$ cat src/rtl/uart_cipher_sequencer.sv
// Automatic Rx-FIFO -> SIMON cipher -> Tx-FIFO block sequencer for the UART core.
// Optional cipher watchdog enabled by defining SEQ_TIMEOUT_EN.
module uart_cipher_sequencer #(
    parameter int BLOCK_W     = 64,
    parameter int CNT_W       = 16,
    parameter int TIMEOUT_CYC = 1_000_000,
    parameter int TO_W        = 20
) (
    input  logic               clk_100MHz,
    input  logic               reset,
    input  logic               rx_full,
    input  logic               rx_empty,
    input  logic [BLOCK_W-1:0] block_in,
    output logic               rx_fifo_rd,
    input  logic               mode,
    output logic               cipher_start,
    output logic               cipher_mode,
    output logic [BLOCK_W-1:0] cipher_pt,
    input  logic               cipher_done,
    input  logic [BLOCK_W-1:0] cipher_out,
    input  logic               tx_empty,
    output logic               tx_fifo_wr,
    output logic [BLOCK_W-1:0] block_out,
    output logic               busy,
    output logic [2:0]         state,
    output logic [CNT_W-1:0]   blocks_done,
    output logic               err
);

    // state   | meaning
    // IDLE    | waiting for a full 8-byte block in the Rx FIFO
    // READ    | pop pulse to Rx FIFO, capture block and mode
    // START   | start pulse to cipher core
    // WAIT    | waiting for cipher done
    // LOAD    | waiting for an empty Tx FIFO, then one push pulse
    // DRAIN   | waiting for the Tx FIFO to empty again
    // ERROR   | cipher watchdog expired; left only by reset
    typedef enum logic [2:0] {
        S_IDLE  = 3'd0,
        S_READ  = 3'd1,
        S_START = 3'd2,
        S_WAIT  = 3'd3,
        S_LOAD  = 3'd4,
        S_DRAIN = 3'd5,
        S_ERROR = 3'd6
    } state_t;

    state_t st, st_next;
    logic   drain_seen;
    logic   drain_tmr;
    logic   wd_expired;
    logic   unused_rx_empty;

    assign unused_rx_empty = rx_empty;
    assign busy            = (st != S_IDLE);
    assign state           = st;

    always_comb begin
        st_next = st;
        case (st)
            S_IDLE:  if (rx_full) st_next = S_READ;
            S_READ:  st_next = S_START;
            S_START: st_next = S_WAIT;
            S_WAIT: begin
                if (cipher_done)     st_next = S_LOAD;
                else if (wd_expired) st_next = S_ERROR;
            end
            // the push pulse is already on the port when LOAD moves on
            S_LOAD:  if (tx_fifo_wr) st_next = S_DRAIN;
            // Tx empty flag can lag the push by a cycle, so only trust it once
            // it has been seen low or the settle timer has run out
            S_DRAIN: if (tx_empty && (drain_seen || (drain_tmr == 1'b0))) st_next = S_IDLE;
            S_ERROR: st_next = S_ERROR;
            default: st_next = S_IDLE;
        endcase
    end

    always_ff @(posedge clk_100MHz) begin
        if (reset) begin
            st           <= S_IDLE;
            rx_fifo_rd   <= 1'b0;
            cipher_start <= 1'b0;
            tx_fifo_wr   <= 1'b0;
            cipher_pt    <= '0;
            cipher_mode  <= 1'b0;
            block_out    <= '0;
            blocks_done  <= '0;
            drain_seen   <= 1'b0;
            drain_tmr    <= 1'b0;
        end else begin
            st           <= st_next;
            rx_fifo_rd   <= (st == S_IDLE) && rx_full;
            cipher_start <= (st == S_READ);
            tx_fifo_wr   <= ((st == S_WAIT) && cipher_done && tx_empty) ||
                            ((st == S_LOAD) && !tx_fifo_wr && tx_empty);
            if (st == S_READ) begin
                cipher_pt   <= block_in;
                cipher_mode <= mode;
            end
            if ((st == S_WAIT) && cipher_done) block_out <= cipher_out;
            if (st != S_DRAIN) begin
                drain_seen <= 1'b0;
                drain_tmr  <= 1'b1;
            end else begin
                drain_seen <= drain_seen | ~tx_empty;
                drain_tmr  <= 1'b0;
            end
            if ((st == S_DRAIN) && (st_next == S_IDLE)) blocks_done <= blocks_done + 1'b1;
        end
    end

`ifdef SEQ_TIMEOUT_EN
    logic [TO_W-1:0] wd_cnt;
    logic            err_q;

    always_ff @(posedge clk_100MHz) begin
        if (reset) begin
            wd_cnt <= '0;
            err_q  <= 1'b0;
        end else begin
            if (st != S_WAIT)        wd_cnt <= TO_W'(TIMEOUT_CYC - 1);
            else if (wd_cnt != '0)   wd_cnt <= wd_cnt - 1'b1;
            if (st_next == S_ERROR)  err_q  <= 1'b1;
        end
    end

    assign wd_expired = (wd_cnt == '0);
    assign err        = err_q;
`else
    logic unused_cfg;
    assign unused_cfg = ^{TIMEOUT_CYC[0], TO_W[0]};
    assign wd_expired = 1'b0;
    assign err        = 1'b0;
`endif

endmodule

$ cat config.mk
export PLATFORM = ihp-sg13g2
export DESIGN_NAME = uart_cipher_sequencer
export DESIGN_NICKNAME = d
export VERILOG_FILES = /design/src/rtl/uart_cipher_sequencer.sv
export SDC_FILE = /design/constraint.sdc
export NUM_CORES = 1
export LEC_CHECK = 0
export ABC_AREA = 1
export BUFFER_PORTS_ARGS = -buffer_cell sg13g2_buf_4
export CAP_MARGIN = 15
export CORE_MARGIN = 24
export CORE_UTILIZATION = 34
export CTS_CLUSTER_DIAMETER = 30
export DETAILED_ROUTE_END_ITERATION = 10
export PLACE_DENSITY_LB_ADDON = 0.2
export SLEW_MARGIN = 40
export SYNTH_ARGS = -nofsm -noshare
export SYNTH_HDL_FRONTEND = slang
export SYNTH_SLANG_ARGS = --single-unit
$ cat constraint.sdc
create_clock -name clk_100MHz -period 3.5 [get_ports clk_100MHz]
set_clock_uncertainty 0.15 [all_clocks]
set_input_delay 0.35 -clock clk_100MHz [delete_from_list [all_inputs] [get_ports clk_100MHz]]
set_output_delay 0.35 -clock clk_100MHz [all_outputs]
set_load 0.05 [all_outputs]
$ cat ihp-sg13g2_excerpts/config.mk
# From ihp-sg13g2/config.mk (excerpt)
# A value set with ?= is a default, which the design's own settings replace.
export DONT_USE_CELLS += \
sg13g2_lgcp_1 \
sg13g2_sighold \
sg13g2_slgcp_1 \
sg13g2_dfrbp_2
export MIN_ROUTING_LAYER    ?= Metal2
export MAX_ROUTING_LAYER    ?= Metal5
$ cat ihp-sg13g2_excerpts/tech.lef
# From ihp-sg13g2/lef/sg13g2_tech.lef (excerpt)
LAYER Metal1
  TYPE ROUTING ;
  DIRECTION HORIZONTAL ;
  PITCH 0.42 ;
  WIDTH 0.16 ;
END Metal1
LAYER Metal2
  TYPE ROUTING ;
  DIRECTION VERTICAL ;
  PITCH 0.48 ;
  WIDTH 0.20 ;
END Metal2
LAYER Metal3
  TYPE ROUTING ;
  DIRECTION HORIZONTAL ;
  PITCH 0.42 ;
  WIDTH 0.20 ;
END Metal3
LAYER Metal4
  TYPE ROUTING ;
  DIRECTION VERTICAL ;
  PITCH 0.48 ;
  WIDTH 0.20 ;
END Metal4
LAYER Metal5
  TYPE ROUTING ;
  DIRECTION HORIZONTAL ;
  PITCH 0.42 ;
  WIDTH 0.20 ;
END Metal5
# From ihp-sg13g2/lef/sg13g2_stdcell.lef (excerpt)
SITE CoreSite
  CLASS CORE ;
  SIZE 0.48 BY 3.78 ;
END CoreSite
$ cat ihp-sg13g2_excerpts/setRC.tcl
# From ihp-sg13g2/setRC.tcl (excerpt)
# Resistance in kohm and capacitance in pF, per um of wire. Final timing uses extracted values instead.
set_layer_rc -layer Metal2 -resistance 2.53519E-03 -capacitance 1.69121E-04
set_layer_rc -layer Metal3 -resistance 1.54329E-03 -capacitance 1.82832E-04
set_layer_rc -layer Metal4 -resistance 6.31424E-04 -capacitance 1.66454E-04
set_layer_rc -layer Metal5 -resistance 6.84051E-04 -capacitance 8.57431E-05
set_wire_rc -signal -resistance 2.07259E-03 -capacitance 1.73072E-04
set_wire_rc -clock -resistance 2.48603E-03 -capacitance 1.44812E-04
$ cat ihp-sg13g2_excerpts/cells.lib
/* An excerpt, not the whole library; the values are those that the flow read. Cells: for some kinds
   of gate, the type with the most instances after synthesis (run 1). Some cells of the worst setup
   path after layout (run 1) are included. Delay tables are given for some arcs of that path.
   Everything else is left out. */
/* ihp-sg13g2/lib/sg13g2_stdcell_typ_1p20V_25C.lib */
library (sg13g2_stdcell_typ_1p20V_25C) {
  delay_model : table_lookup;
  capacitive_load_unit (1,pf);
  leakage_power_unit : "1pW";
  time_unit : "1ns";
  voltage_unit : "1V";
  input_threshold_pct_fall : 50;
  input_threshold_pct_rise : 50;
  nom_temperature : 25;
  nom_voltage : 1.2;
  output_threshold_pct_fall : 50;
  output_threshold_pct_rise : 50;
  slew_lower_threshold_pct_fall : 20;
  slew_lower_threshold_pct_rise : 20;
  slew_upper_threshold_pct_fall : 80;
  slew_upper_threshold_pct_rise : 80;
  operating_conditions (sg13g2_stdcell_typ_1p20V_25C) {
    process : 1;
    temperature : 25;
    voltage : 1.2;
  }
  lu_table_template (TIMING_DELAY_7x7ds1) {
    variable_1 : input_net_transition;
    variable_2 : total_output_net_capacitance;
  }
  cell (sg13g2_a21oi_1) {
    area : 9.072;
    cell_leakage_power : 114.477;
    pin (Y) {
      direction : "output";
      function : "!((A1*A2)+B1)";
    }
    pin (A1) {
      direction : "input";
      capacitance : 0.00301392;
      rise_capacitance : 0.00298592;
      fall_capacitance : 0.00304192;
    }
    pin (A2) {
      direction : "input";
      capacitance : 0.00304949;
      rise_capacitance : 0.00309582;
      fall_capacitance : 0.00300316;
    }
    pin (B1) {
      direction : "input";
      capacitance : 0.00287829;
      rise_capacitance : 0.0029488;
      fall_capacitance : 0.00280779;
    }
  }
  cell (sg13g2_buf_1) {
    area : 7.2576;
    cell_leakage_power : 110.317;
    pin (X) {
      direction : "output";
      function : "A";
    }
    pin (A) {
      direction : "input";
      capacitance : 0.00226339;
      rise_capacitance : 0.00229273;
      fall_capacitance : 0.00223405;
    }
  }
  cell (sg13g2_dfrbpq_1) {
    area : 48.9888;
    cell_leakage_power : 510.516;
    pin (Q) {
      direction : "output";
      function : "IQ";
    }
    pin (CLK) {
      direction : "input";
      capacitance : 0.00276968;
      rise_capacitance : 0.00296935;
      fall_capacitance : 0.00253673;
    }
    pin (D) {
      direction : "input";
      capacitance : 0.00141962;
      rise_capacitance : 0.00140953;
      fall_capacitance : 0.00142972;
    }
    pin (RESET_B) {
      direction : "input";
      capacitance : 0.00508666;
      rise_capacitance : 0.00509659;
      fall_capacitance : 0.00507838;
    }
    ff (IQ,IQN) {
      clear : "RESET_B'";
      clocked_on : "CLK";
      next_state : "D";
    }
  }
  cell (sg13g2_inv_1) {
    area : 5.4432;
    cell_leakage_power : 63.0032;
    pin (Y) {
      direction : "output";
      function : "!(A)";
    }
    pin (A) {
      direction : "input";
      capacitance : 0.00286745;
      rise_capacitance : 0.0029192;
      fall_capacitance : 0.00281571;
    }
  }
  cell (sg13g2_nand3_1) {
    area : 9.072;
    pin (Y) {
      direction : "output";
      function : "!(A*B*C)";
      timing () {
        related_pin : "B";
        timing_sense : negative_unate;
        timing_type : combinational;
        cell_fall (TIMING_DELAY_7x7ds1) {
          index_1 ("0.0186, 0.0966, 0.174, 0.3294, 0.6408, 1.263, 2.5074");
          index_2 ("0.001, 0.0234, 0.039, 0.0648, 0.108, 0.18, 0.3");
          values ( \
            "0.0533148, 0.188643, 0.281644, 0.435409, 0.692412, 1.12095, 1.83511", \
            "0.0793009, 0.223065, 0.316535, 0.470481, 0.727995, 1.15692, 1.87092", \
            "0.0964369, 0.254611, 0.349713, 0.504202, 0.761771, 1.19054, 1.9057", \
            "0.119542, 0.308527, 0.411013, 0.569884, 0.82877, 1.25777, 1.97299", \
            "0.151558, 0.395689, 0.514605, 0.689952, 0.960926, 1.39386, 2.10871", \
            "0.19783, 0.52577, 0.675432, 0.886294, 1.19177, 1.65365, 2.38264", \
            "0.268195, 0.709684, 0.911292, 1.18024, 1.55747, 2.09096, 2.88425" \
          );
        }
      }
    }
    pin (A) {
      direction : "input";
      capacitance : 0.00287977;
      rise_capacitance : 0.00291574;
      fall_capacitance : 0.0028438;
    }
    pin (B) {
      direction : "input";
      capacitance : 0.00300949;
      rise_capacitance : 0.00311491;
      fall_capacitance : 0.00290407;
    }
    pin (C) {
      direction : "input";
      capacitance : 0.00297917;
      rise_capacitance : 0.00310025;
      fall_capacitance : 0.00285809;
    }
  }
  cell (sg13g2_nor3_2) {
    area : 16.3296;
    pin (Y) {
      direction : "output";
      function : "!(A+B+C)";
      timing () {
        related_pin : "C";
        timing_sense : negative_unate;
        timing_type : combinational;
        cell_rise (TIMING_DELAY_7x7ds1) {
          index_1 ("0.0186, 0.0966, 0.174, 0.3294, 0.6408, 1.263, 2.5074");
          index_2 ("0.001, 0.0468, 0.078, 0.1296, 0.216, 0.36, 0.6");
          values ( \
            "0.0462979, 0.253526, 0.390759, 0.617562, 0.997037, 1.62928, 2.68308", \
            "0.0695274, 0.282839, 0.420789, 0.648393, 1.02916, 1.66096, 2.71514", \
            "0.0837911, 0.313448, 0.451341, 0.678827, 1.05892, 1.69223, 2.74592", \
            "0.103388, 0.372808, 0.514885, 0.74282, 1.1224, 1.75539, 2.80949", \
            "0.131708, 0.469908, 0.631673, 0.872589, 1.25616, 1.88833, 2.94145", \
            "0.171893, 0.606864, 0.806901, 1.08925, 1.50625, 2.1514, 3.20189", \
            "0.229713, 0.794729, 1.05377, 1.40776, 1.91268, 2.63493, 3.73142" \
          );
        }
      }
    }
    pin (A) {
      direction : "input";
      capacitance : 0.00575969;
      rise_capacitance : 0.00569391;
      fall_capacitance : 0.00582547;
    }
    pin (B) {
      direction : "input";
      capacitance : 0.0057518;
      rise_capacitance : 0.00575015;
      fall_capacitance : 0.00575344;
    }
    pin (C) {
      direction : "input";
      capacitance : 0.00557185;
      rise_capacitance : 0.00574315;
      fall_capacitance : 0.00540054;
    }
  }
  cell (sg13g2_o21ai_1) {
    area : 9.072;
    cell_leakage_power : 126.64;
    pin (Y) {
      direction : "output";
      function : "!((A1+A2)*B1)";
    }
    pin (A1) {
      direction : "input";
      capacitance : 0.00337155;
      rise_capacitance : 0.00346418;
      fall_capacitance : 0.00327892;
    }
    pin (A2) {
      direction : "input";
      capacitance : 0.0033406;
      rise_capacitance : 0.00352754;
      fall_capacitance : 0.00315366;
    }
    pin (B1) {
      direction : "input";
      capacitance : 0.00320963;
      rise_capacitance : 0.00329962;
      fall_capacitance : 0.00311964;
    }
  }
}
Word-level counts from Yosys, hierarchy flattened
Cells that the tools add are included.

Bits in registers: 153. Logic and storage cells: 41.

$add $sub $neg: 1. Eq/ne operators: 7. Muxes and demuxes: 6. Bitwise gates (word level): 3. Reductions and logical operators: 14.

Operators by type and width (number): $pmux W3 S7 (1); $add A16 B1 Y16 const B (1); $mux W3 (4); $eq A3 B3 Y1 const B (3); $logic_and A1 B1 Y1 (7); $eq A3 B2 Y1 const B (2); $logic_not A3 Y1 (2); $eq A3 B1 Y1 const B (1); $ne A3 B3 Y1 const B (1); $reduce_bool A3 Y1 (1); $logic_or A1 B1 Y1 (2); $not A1 Y1 (2); $reduce_or A2 Y1 (1); $logic_not A1 Y1 (1); $mux W1 (1); $or A1 B1 Y1 (1).

Logic depth before layout (Yosys ltp)
Gate-level depths: netlist (run 1).

Depth after elaboration: 7. Depth in mapped cells: 12. Gate-level depth less buffers: 11.

Worst setup path before layout (run 1)
No wires, ideal clock.

Path kind: register to register. Start point: register st[0] (netlist: state[0]). End point: register blocks_done[15]. Library setup time: 0.120 ns. Data arrival time: 1.492 ns. Required time: 3.230 ns. Setup slack: 1.739 ns. Cell stages (with the launch flop): 10. Path buffers: 0. Cells stage by stage: dfrbpq_1 inv_1 nor3_2 nand3_1 nor3_2 nand4_1 nor3_2 nand3_1 nand2b_2 nor2b_2.

Longest elaborated chain between the ends: 4.

RTL lines: from (decl) (line 48) `state_t st, st_next;`; from (signal assigned) (line 91) `st <= st_next;`; $eq A3 B3 Y1 (tied with other cells) (line 60) `case (st)`; $pmux W3 S7 (line 60); $logic_not A3 Y1 (line 108) `if ((st == S_DRAIN) && (st_next == S_IDLE)) blocks_done <= blocks_done + 1'b1;`; $logic_and A1 B1 Y1 (*) (line 108); to (signal assigned) (line 108); to (decl) (line 26) `output logic [CNT_W-1:0] blocks_done,`.

Mark *: on every way between the ends. The rest lies on a longest branch, timed or not. A chain may end at the register's enable or synchronous reset.

Final worst setup path (run 1)
Same ends and word-level chain as after synthesis.

Cells and area after synthesis (run 1), for the excerpt's cell types
Cells by type: dfrbpq_1 (number 153, total area 7495.3 µm²); inv_1 (number 149, total area 811.0 µm²); a21oi_1 (number 136, total area 1233.8 µm²); o21ai_1 (number 130, total area 1179.4 µm²); buf_1 (number 47, total area 341.1 µm²); nor3_2 (number 3, total area 49.0 µm²); nand3_1 (number 2, total area 18.1 µm²); types not in the excerpt (15) (number 74, total area 626.0 µm²); all cells (number 694, total area 11753.7 µm²).

Cell delays on the worst setup path of the routed design (run 1)
Extracted parasitics: loads include the wires, and delays are computed at the effective capacitance, not at the whole load.

Path kind: register to register. Clock arrival at the launching flip-flop: 0.3667 ns.

Arc by arc: dfrbpq_1 (arc CLK->Q, edge in and out rise->rise, wire delay to the input 0.0000 ns, slew at the input 0.0267 ns, fanout 4, output load 0.0170 pF, cell delay 0.2068 ns, output arrival 0.5735 ns); inv_1 (arc A->Y, edge in and out rise->fall, wire delay to the input 0.0002 ns, slew at the input 0.0770 ns, fanout 4, output load 0.0184 pF, cell delay 0.0903 ns, output arrival 0.6640 ns); nor3_2 (arc B->Y, edge in and out fall->rise, wire delay to the input 0.0001 ns, slew at the input 0.0746 ns, fanout 3, output load 0.0141 pF, cell delay 0.1419 ns, output arrival 0.8060 ns); nand3_1 (arc B->Y, edge in and out rise->fall, wire delay to the input 0.0002 ns, slew at the input 0.1240 ns, fanout 5, output load 0.0215 pF, cell delay 0.2212 ns, output arrival 1.0274 ns); nor3_2 (arc C->Y, edge in and out fall->rise, wire delay to the input 0.0002 ns, slew at the input 0.2010 ns, fanout 4, output load 0.0176 pF, cell delay 0.1727 ns, output arrival 1.2003 ns); nand4_1 (arc A->Y, edge in and out rise->fall, wire delay to the input 0.0002 ns, slew at the input 0.1606 ns, fanout 3, output load 0.0151 pF, cell delay 0.2231 ns, output arrival 1.4236 ns); nor3_2 (arc C->Y, edge in and out fall->rise, wire delay to the input 0.0002 ns, slew at the input 0.2062 ns, fanout 5, output load 0.0254 pF, cell delay 0.2145 ns, output arrival 1.6383 ns); nand3_1 (arc A->Y, edge in and out rise->fall, wire delay to the input 0.0004 ns, slew at the input 0.2069 ns, fanout 2, output load 0.0127 pF, cell delay 0.1813 ns, output arrival 1.8200 ns); nand2b_2 (arc B->Y, edge in and out fall->rise, wire delay to the input 0.0001 ns, slew at the input 0.1503 ns, fanout 1, output load 0.0032 pF, cell delay 0.0500 ns, output arrival 1.8701 ns); nor2b_2 (arc B_N->Y, edge in and out rise->rise, wire delay to the input 0.0000 ns, slew at the input 0.0405 ns, fanout 1, output load 0.0019 pF, cell delay 0.0919 ns, output arrival 1.9620 ns).

Data arrival time: 1.9620 ns. Required time: 3.5977 ns. Setup slack: 1.6357 ns.

==> impl_metrics.env, run 1 <==
export IMPL_status="complete, but fails checks"
export IMPL_violations="max-fanout violations"
export IMPL_regArea_um2=7500
export IMPL_path_clk_slew_ps=30
export IMPL_yosys_area_top_type="dfrbpq_1"
export IMPL_grt_pass1_vias=6126
export IMPL_wl_um=30200
export IMPL_antennaDiodeCount=0
export IMPL_place_hpwl_um=25100
export IMPL_path_buf_inv=1
export IMPL_p_sw_frac=0.206
export IMPL_rsz0062_at_grt="no"
export IMPL_numPortBuffers=285
export IMPL_cap_violations=0
export IMPL_finalCritPeriodShare=0.533
export IMPL_layout_drive_gt1_share=0.284
export IMPL_seqPwrFrac=0.494
export IMPL_viasPerCell=4.79
export IMPL_post_cts_resize_count=0
export IMPL_hold_viol=0
export IMPL_cts_max_level=5
export IMPL_dieArea_um2=54700
export IMPL_core_area_um2=33700
export IMPL_crit_slowest_cell="nand3_1"
export IMPL_dpl_cell_area_um2=17100
export IMPL_pwr_share_comb=0.133
export IMPL_crit_type="flip-flop to flip-flop"
export IMPL_grt_overflow=0
export IMPL_yosysSeqAreaShare=0.638
export IMPL_place_gp_congestion=0.582
export IMPL_fmax_mhz=536
export IMPL_crit_chain="inv_1 > nor3_2 > nand3_1 > nor3_2 > nand4_1 > nor3_2 > nand3_1 > nand2b_2 > nor2b_2"
export IMPL_worstSetupEndpointType="flip-flop"
export IMPL_postRouteAntennaNets=0
export IMPL_cts_inserted_buffers=49
export IMPL_power_density_nw_per_um2=282
export IMPL_synth_top_area_frac=0.638
export IMPL_drv_fanout=1
export IMPL_hold_path_class="input port to flip-flop"
export IMPL_fin_nets=1335
export IMPL_drcViolationCount=0
export IMPL_std_cell_rows=48
export IMPL_insertion_delay_ps=370
export IMPL_synthDistinctLibCells=22
export IMPL_arrival_ps=1960
export IMPL_cts_tree="done"
export IMPL_synth_cell_area_um2=11800
export IMPL_cts_root_buf="buf_8"
export IMPL_clockPowerShare=0.373
export IMPL_path_common_cell="nor3_2"
export IMPL_switching_power_mw=1.09
export IMPL_finalSetupTns_ps=0
export IMPL_relSlewSlack=0.917
export IMPL_maxSlewViolCount=0
export IMPL_worst_slew_pin_slew_ps=207
export IMPL_n_fill_cell=1860
export IMPL_die_w_um=234
export IMPL_finalNonFillerCells=1205
export IMPL_yosys_top_cells_area="dfrbpq_1 (64%), a21oi_1 (10%), o21ai_1 (10%)"
export IMPL_finalInstanceArea_um2=18700
export IMPL_firstDrtPassIters=4
export IMPL_leakage_nw=1090
export IMPL_finalCriticalPeriod_ps=1860
export IMPL_start_util=0.349
export IMPL_multi_input_area_um2=3070
export IMPL_synth_warnings=1
export IMPL_start_kind="flip-flop"
export IMPL_post_synth_cell_area_avg_um2=16.9
export IMPL_routedWlPerCell_um=25.0
export IMPL_synth_ff_type="dfrbpq_1"
export IMPL_yosys_register_bits=153
export IMPL_worstPathMaxFanout=5
export IMPL_fp_dieH_um=234
export IMPL_cpLargestDelayFamily="simple AND/OR/NAND/NOR gates"
export IMPL_dp_cells=1148
export IMPL_drt_iter0_markers=236
export IMPL_peakVddDrop_mv=4.64
export IMPL_antenna_found_initial=0
export IMPL_post_route_util=0.554
export IMPL_vias=5767
export IMPL_cpPeakStageDelay_ps=220
export IMPL_intPower_mw=4.17
export IMPL_grtUsageTotal=0.0729
export IMPL_cts_max_path_buffers=3
export IMPL_required_ps=3600
export IMPL_grt_pass1_wl_um=44100
export IMPL_syn_inst=694
export IMPL_setup_viol=0
export IMPL_area_growth_pct=58.8
export IMPL_grt_max_degree=17
export IMPL_clock_sink_count=153
export IMPL_n_tap_cell=0
export IMPL_io_pins=288
export IMPL_synth_most_common_cell="dfrbpq_1"
export IMPL_synth_common_cells="dfrbpq_1 (153), inv_1 (149), a21oi_1 (136), o21ai_1 (130), buf_1 (47)"
==> worst paths after layout <==
path	startpoint	endpoint	slack (ps)	depth (start not counted)
worst max-delay path	state[0]$_SDFF_PP0_	blocks_done[15]$_SDFFE_PP0P_	1640	9
worst min-delay path	tx_empty	tx_fifo_wr$_SDFF_PP0_	30	3
worst max register to register	state[0]$_SDFF_PP0_	blocks_done[15]$_SDFFE_PP0P_	1640	9
worst min register to register	cipher_pt[56]$_SDFFE_PP0P_	cipher_pt[56]$_SDFFE_PP0P_	130	2
==> per-stage QoR <==
step	total power, mW	worst slack (ps)	hold slack [ps]
finish	5.26	1640	26.7
global route	5.45	1400	0.200
CTS	5.31	1610	1.28
detailed placement	3.32	1530	131
global placement	3.31	1570	128
floorplan	2.99	1740	164
==> cells by family (layout without fill, tap and decap cells) <==
logic type,after synthesis,after routing,share of synthesized area
buffers and inverters,198,557,0.0999
flip-flops,153,153,0.638
AND/OR/NAND/NOR,74,74,0.0546
other,2,154,0.00123
AO/OA/AOI/OAI,267,267,0.207
==> state kept, by name, indices dropped and copies added (netlist names) <==
register      count
block_out        64
blocks_done      16
cipher_mode       1
cipher_pt        64
cipher_start      1
drain_seen        1
drain_tmr         1
rx_fifo_rd        1
state             3
tx_fifo_wr        1
==> worst min-delay path, stage by stage <==
cell	delay [ps]
buf_4	60
inv_1	50
nor3_1	50
==> power groups by stage <==
| stage | registers (mW) | logic (mW) | clock network [mW] |
|---|---|---|---|
| 5_1_grt | 2.61 | 0.752 | 2.09 |
| 4_1_cts | 2.60 | 0.705 | 2.00 |
| 3_3_place_gp | 2.61 | 0.699 | 0 |
| 2_1_floorplan | 2.82 | 0.172 | 0 |
| 6_report | 2.60 | 0.700 | 1.96 |
| 3_5_place_dp | 2.62 | 0.703 | 0 |
==> routing by layer <==
| layer | vias to the layer above | track usage | wire [um] |
|---|---|---|---|
| Metal5 | - | 0 | 0 |
| Metal4 | 0 | 0.000637 | 176 |
| Metal3 | 30 | 0.125 | 14400 |
| Metal2 | 2520 | 0.170 | 15600 |
| Metal1 | 3217 | - | - |
==> timing repair <==
item                      4_1_cts  5_1_grt
hold buffers                    1        0
setup buffers                   0        0
hold endpoints to repair        4        0
==> area by class of cell <==
cell class	count	area share
inverters	150	0.0438
clock inverters	7	0.00204
flip-flops and latches	153	0.401
repair buffers	351	0.248
clock buffers	49	0.0806
multi-input cells	341	0.164
tie cells	154	0.0599
==> layout by cell type, fill, tap and decap left out, drive strengths merged <==
master       count
nand2           13
a221oi           1
nor2b            8
tielo            1
nor3            18
tiehi          153
o21ai          130
buf            399
a21oi          136
nand4            3
inv            157
nor2            27
dlygate4sd3      1
nand2b           2
and2             1
dfrbpq         153
nand3            2
Power figures use the tool's default switching activity.
==> inputs of run 2 (changes only) <==
- clock period: 3.5 -> 1.9 ns (I/O delays scaled with it)
==> impl_metrics.env, run 2 (same netlist as run 1, synthesis figures left out) <==
export IMPL_status="complete, but fails checks"
export IMPL_violations="max-fanout violations"
export IMPL_area_growth_pct=78.5
export IMPL_drcViolationCount=0
export IMPL_relSlewSlack=0.904
export IMPL_routedWlPerCell_um=25.2
export IMPL_hold_path_class="flip-flop to flip-flop"
export IMPL_cts_inserted_buffers=49
export IMPL_most_common_layout_cells="buf_4 (286), inv_1 (156), dfrbpq_1 (153), tiehi (153), a21oi_1 (136)"
export IMPL_worstSetupEndpointType="flip-flop"
export IMPL_die_w_um=234
export IMPL_drv_fanout=1
export IMPL_antenna_found_initial=0
export IMPL_required_ps=2000
export IMPL_route_metal3_wl_um=15000
export IMPL_seqPwrFrac=0.483
export IMPL_power_density_nw_per_um2=473
export IMPL_postRouteAntennaNets=0
export IMPL_fin_nets=1483
export IMPL_grt_overflow=0
export IMPL_worstPathMaxFanout=5
export IMPL_finalCriticalPeriod_ps=1670
export IMPL_pwr_share_comb=0.153
export IMPL_multi_input_area_um2=3070
export IMPL_fmax_mhz=600
export IMPL_grt_pass1_vias=6970
export IMPL_grtUsageTotal=0.0827
export IMPL_io_pins=288
export IMPL_n_tap_cell=0
export IMPL_arrival_ps=1770
export IMPL_wl_metal4_um=742
export IMPL_cts_max_path_buffers=3
export IMPL_switching_power_mw=2.07
export IMPL_crit_type="flip-flop to flip-flop"
export IMPL_peakVddDrop_mv=5.55
export IMPL_start_util=0.349
export IMPL_fp_dieH_um=234
export IMPL_firstDrtPassIters=4
export IMPL_maxSlewViolCount=0
export IMPL_cap_violations=0
export IMPL_cts_max_level=5
export IMPL_start_kind="flip-flop"
export IMPL_grt_pass1_wl_um=50700
export IMPL_numPortBuffers=285
export IMPL_place_hpwl_um=25500
export IMPL_regArea_um2=7500
export IMPL_intPower_mw=7.85
export IMPL_highest_layer="Metal4"
export IMPL_setup_viol=0
export IMPL_grt_max_degree=17
export IMPL_final_common_cell="buf_4"
export IMPL_wl_um=34100
export IMPL_finalCritPeriodShare=0.877
export IMPL_postCtsSetupRepairBufs=0
export IMPL_post_route_util=0.623
export IMPL_drt_iter0_markers=325
export IMPL_worst_slew_pin_slew_ps=240
export IMPL_clock_sink_count=153
export IMPL_hold_viol=0
export IMPL_reg_top3="block_out x64, cipher_pt x64, blocks_done x16"
export IMPL_cts_root_buf="buf_8"
export IMPL_insertion_delay_ps=370
export IMPL_vias=6480
export IMPL_n_fill_cell=1634
export IMPL_p_sw_frac=0.208
export IMPL_cts_tree="done"
export IMPL_std_cell_rows=48
export IMPL_dieArea_um2=54700
export IMPL_place_gp_congestion=0.582
export IMPL_viasPerCell=4.79
export IMPL_core_area_um2=33700
export IMPL_antennaDiodeCount=0
export IMPL_clockPowerShare=0.365
export IMPL_drt_metal2_wl_um=18300
export IMPL_finalSetupTns_ps=0
export IMPL_layout_drive_gt1_share=0.257
export IMPL_rsz0062_at_grt="no"
export IMPL_leakage_nw=1010
export IMPL_path_clk_slew_ps=30
run 2: repair_timing:
item / 4_1_cts / 5_1_grt
endpoints found under the setup margin: 0 / 0
hold endpoints to repair: 141 / 0
hold buffers: 133 / 0
resized for setup: 0 / 0
run 2: metal layers:
layer / up-vias / GRT usage
Metal5: - / 0
Metal4: 0 / 0.00279
Metal3: 87 / 0.132
Metal2: 2877 / 0.203
Metal1: 3516 / -
run 2: final timing paths:
path	startpoint	to	slack, ps	cells past startpoint
setup / recovery	state[0]$_SDFF_PP0_	blocks_done[15]$_SDFFE_PP0P_	230	9
hold reg to reg	block_out[25]$_SDFFE_PP0P_	block_out[25]$_SDFFE_PP0P_	130	2
hold / removal	block_out[25]$_SDFFE_PP0P_	block_out[25]$_SDFFE_PP0P_	130	2
setup reg to reg	state[0]$_SDFF_PP0_	blocks_done[15]$_SDFFE_PP0P_	230	9
run 2: per-stage QoR:
step / power, mW / hold slack (ps) / std cells / instance area [um^2] / setup WS (ps)
3_5_place_dp: 6.15 / 131 / 1164 / 17300 / 199
3_3_place_gp: 6.13 / 127 / 1164 / 17300 / 248
4_1_cts: 9.98 / 139 / 1353 / 21000 / 193
6_report: 9.92 / 135 / 1353 / 21000 / 234
5_1_grt: 10.3 / 151 / 1353 / 21000 / 49.8
2_1_floorplan: 5.52 / 155 / 846 / 12900 / 139
run 2: area by class of cell:
class / instances / share of cell area
Clock buffer: 49 / 0.0717
Clock inverter: 7 / 0.00182
Inverter: 150 / 0.0390
Multi-Input combinational cell: 341 / 0.146
Sequential cell: 153 / 0.357
Tie cell: 154 / 0.0533
Timing Repair Buffer: 499 / 0.331
run 2: power groups by stage:
stage | clock (mW) | sequential, mW | combinational (mW)
floorplan | 0 | 5.20 | 0.317
global placement | 0 | 4.81 | 1.32
detailed placement | 0 | 4.82 | 1.32
CTS | 3.68 | 4.79 | 1.51
global route | 3.83 | 4.81 | 1.62
finish | 3.62 | 4.79 | 1.51
run 2: critical path: stages (launching register included):
cell      delay [ps]
dfrbpq_1         200
inv_1             80
nor3_2           130
nand3_1          130
nor3_2           150
nand4_1          200
nor3_2           200
nand3_1          160
nand2b_2          50
nor2b_2           90
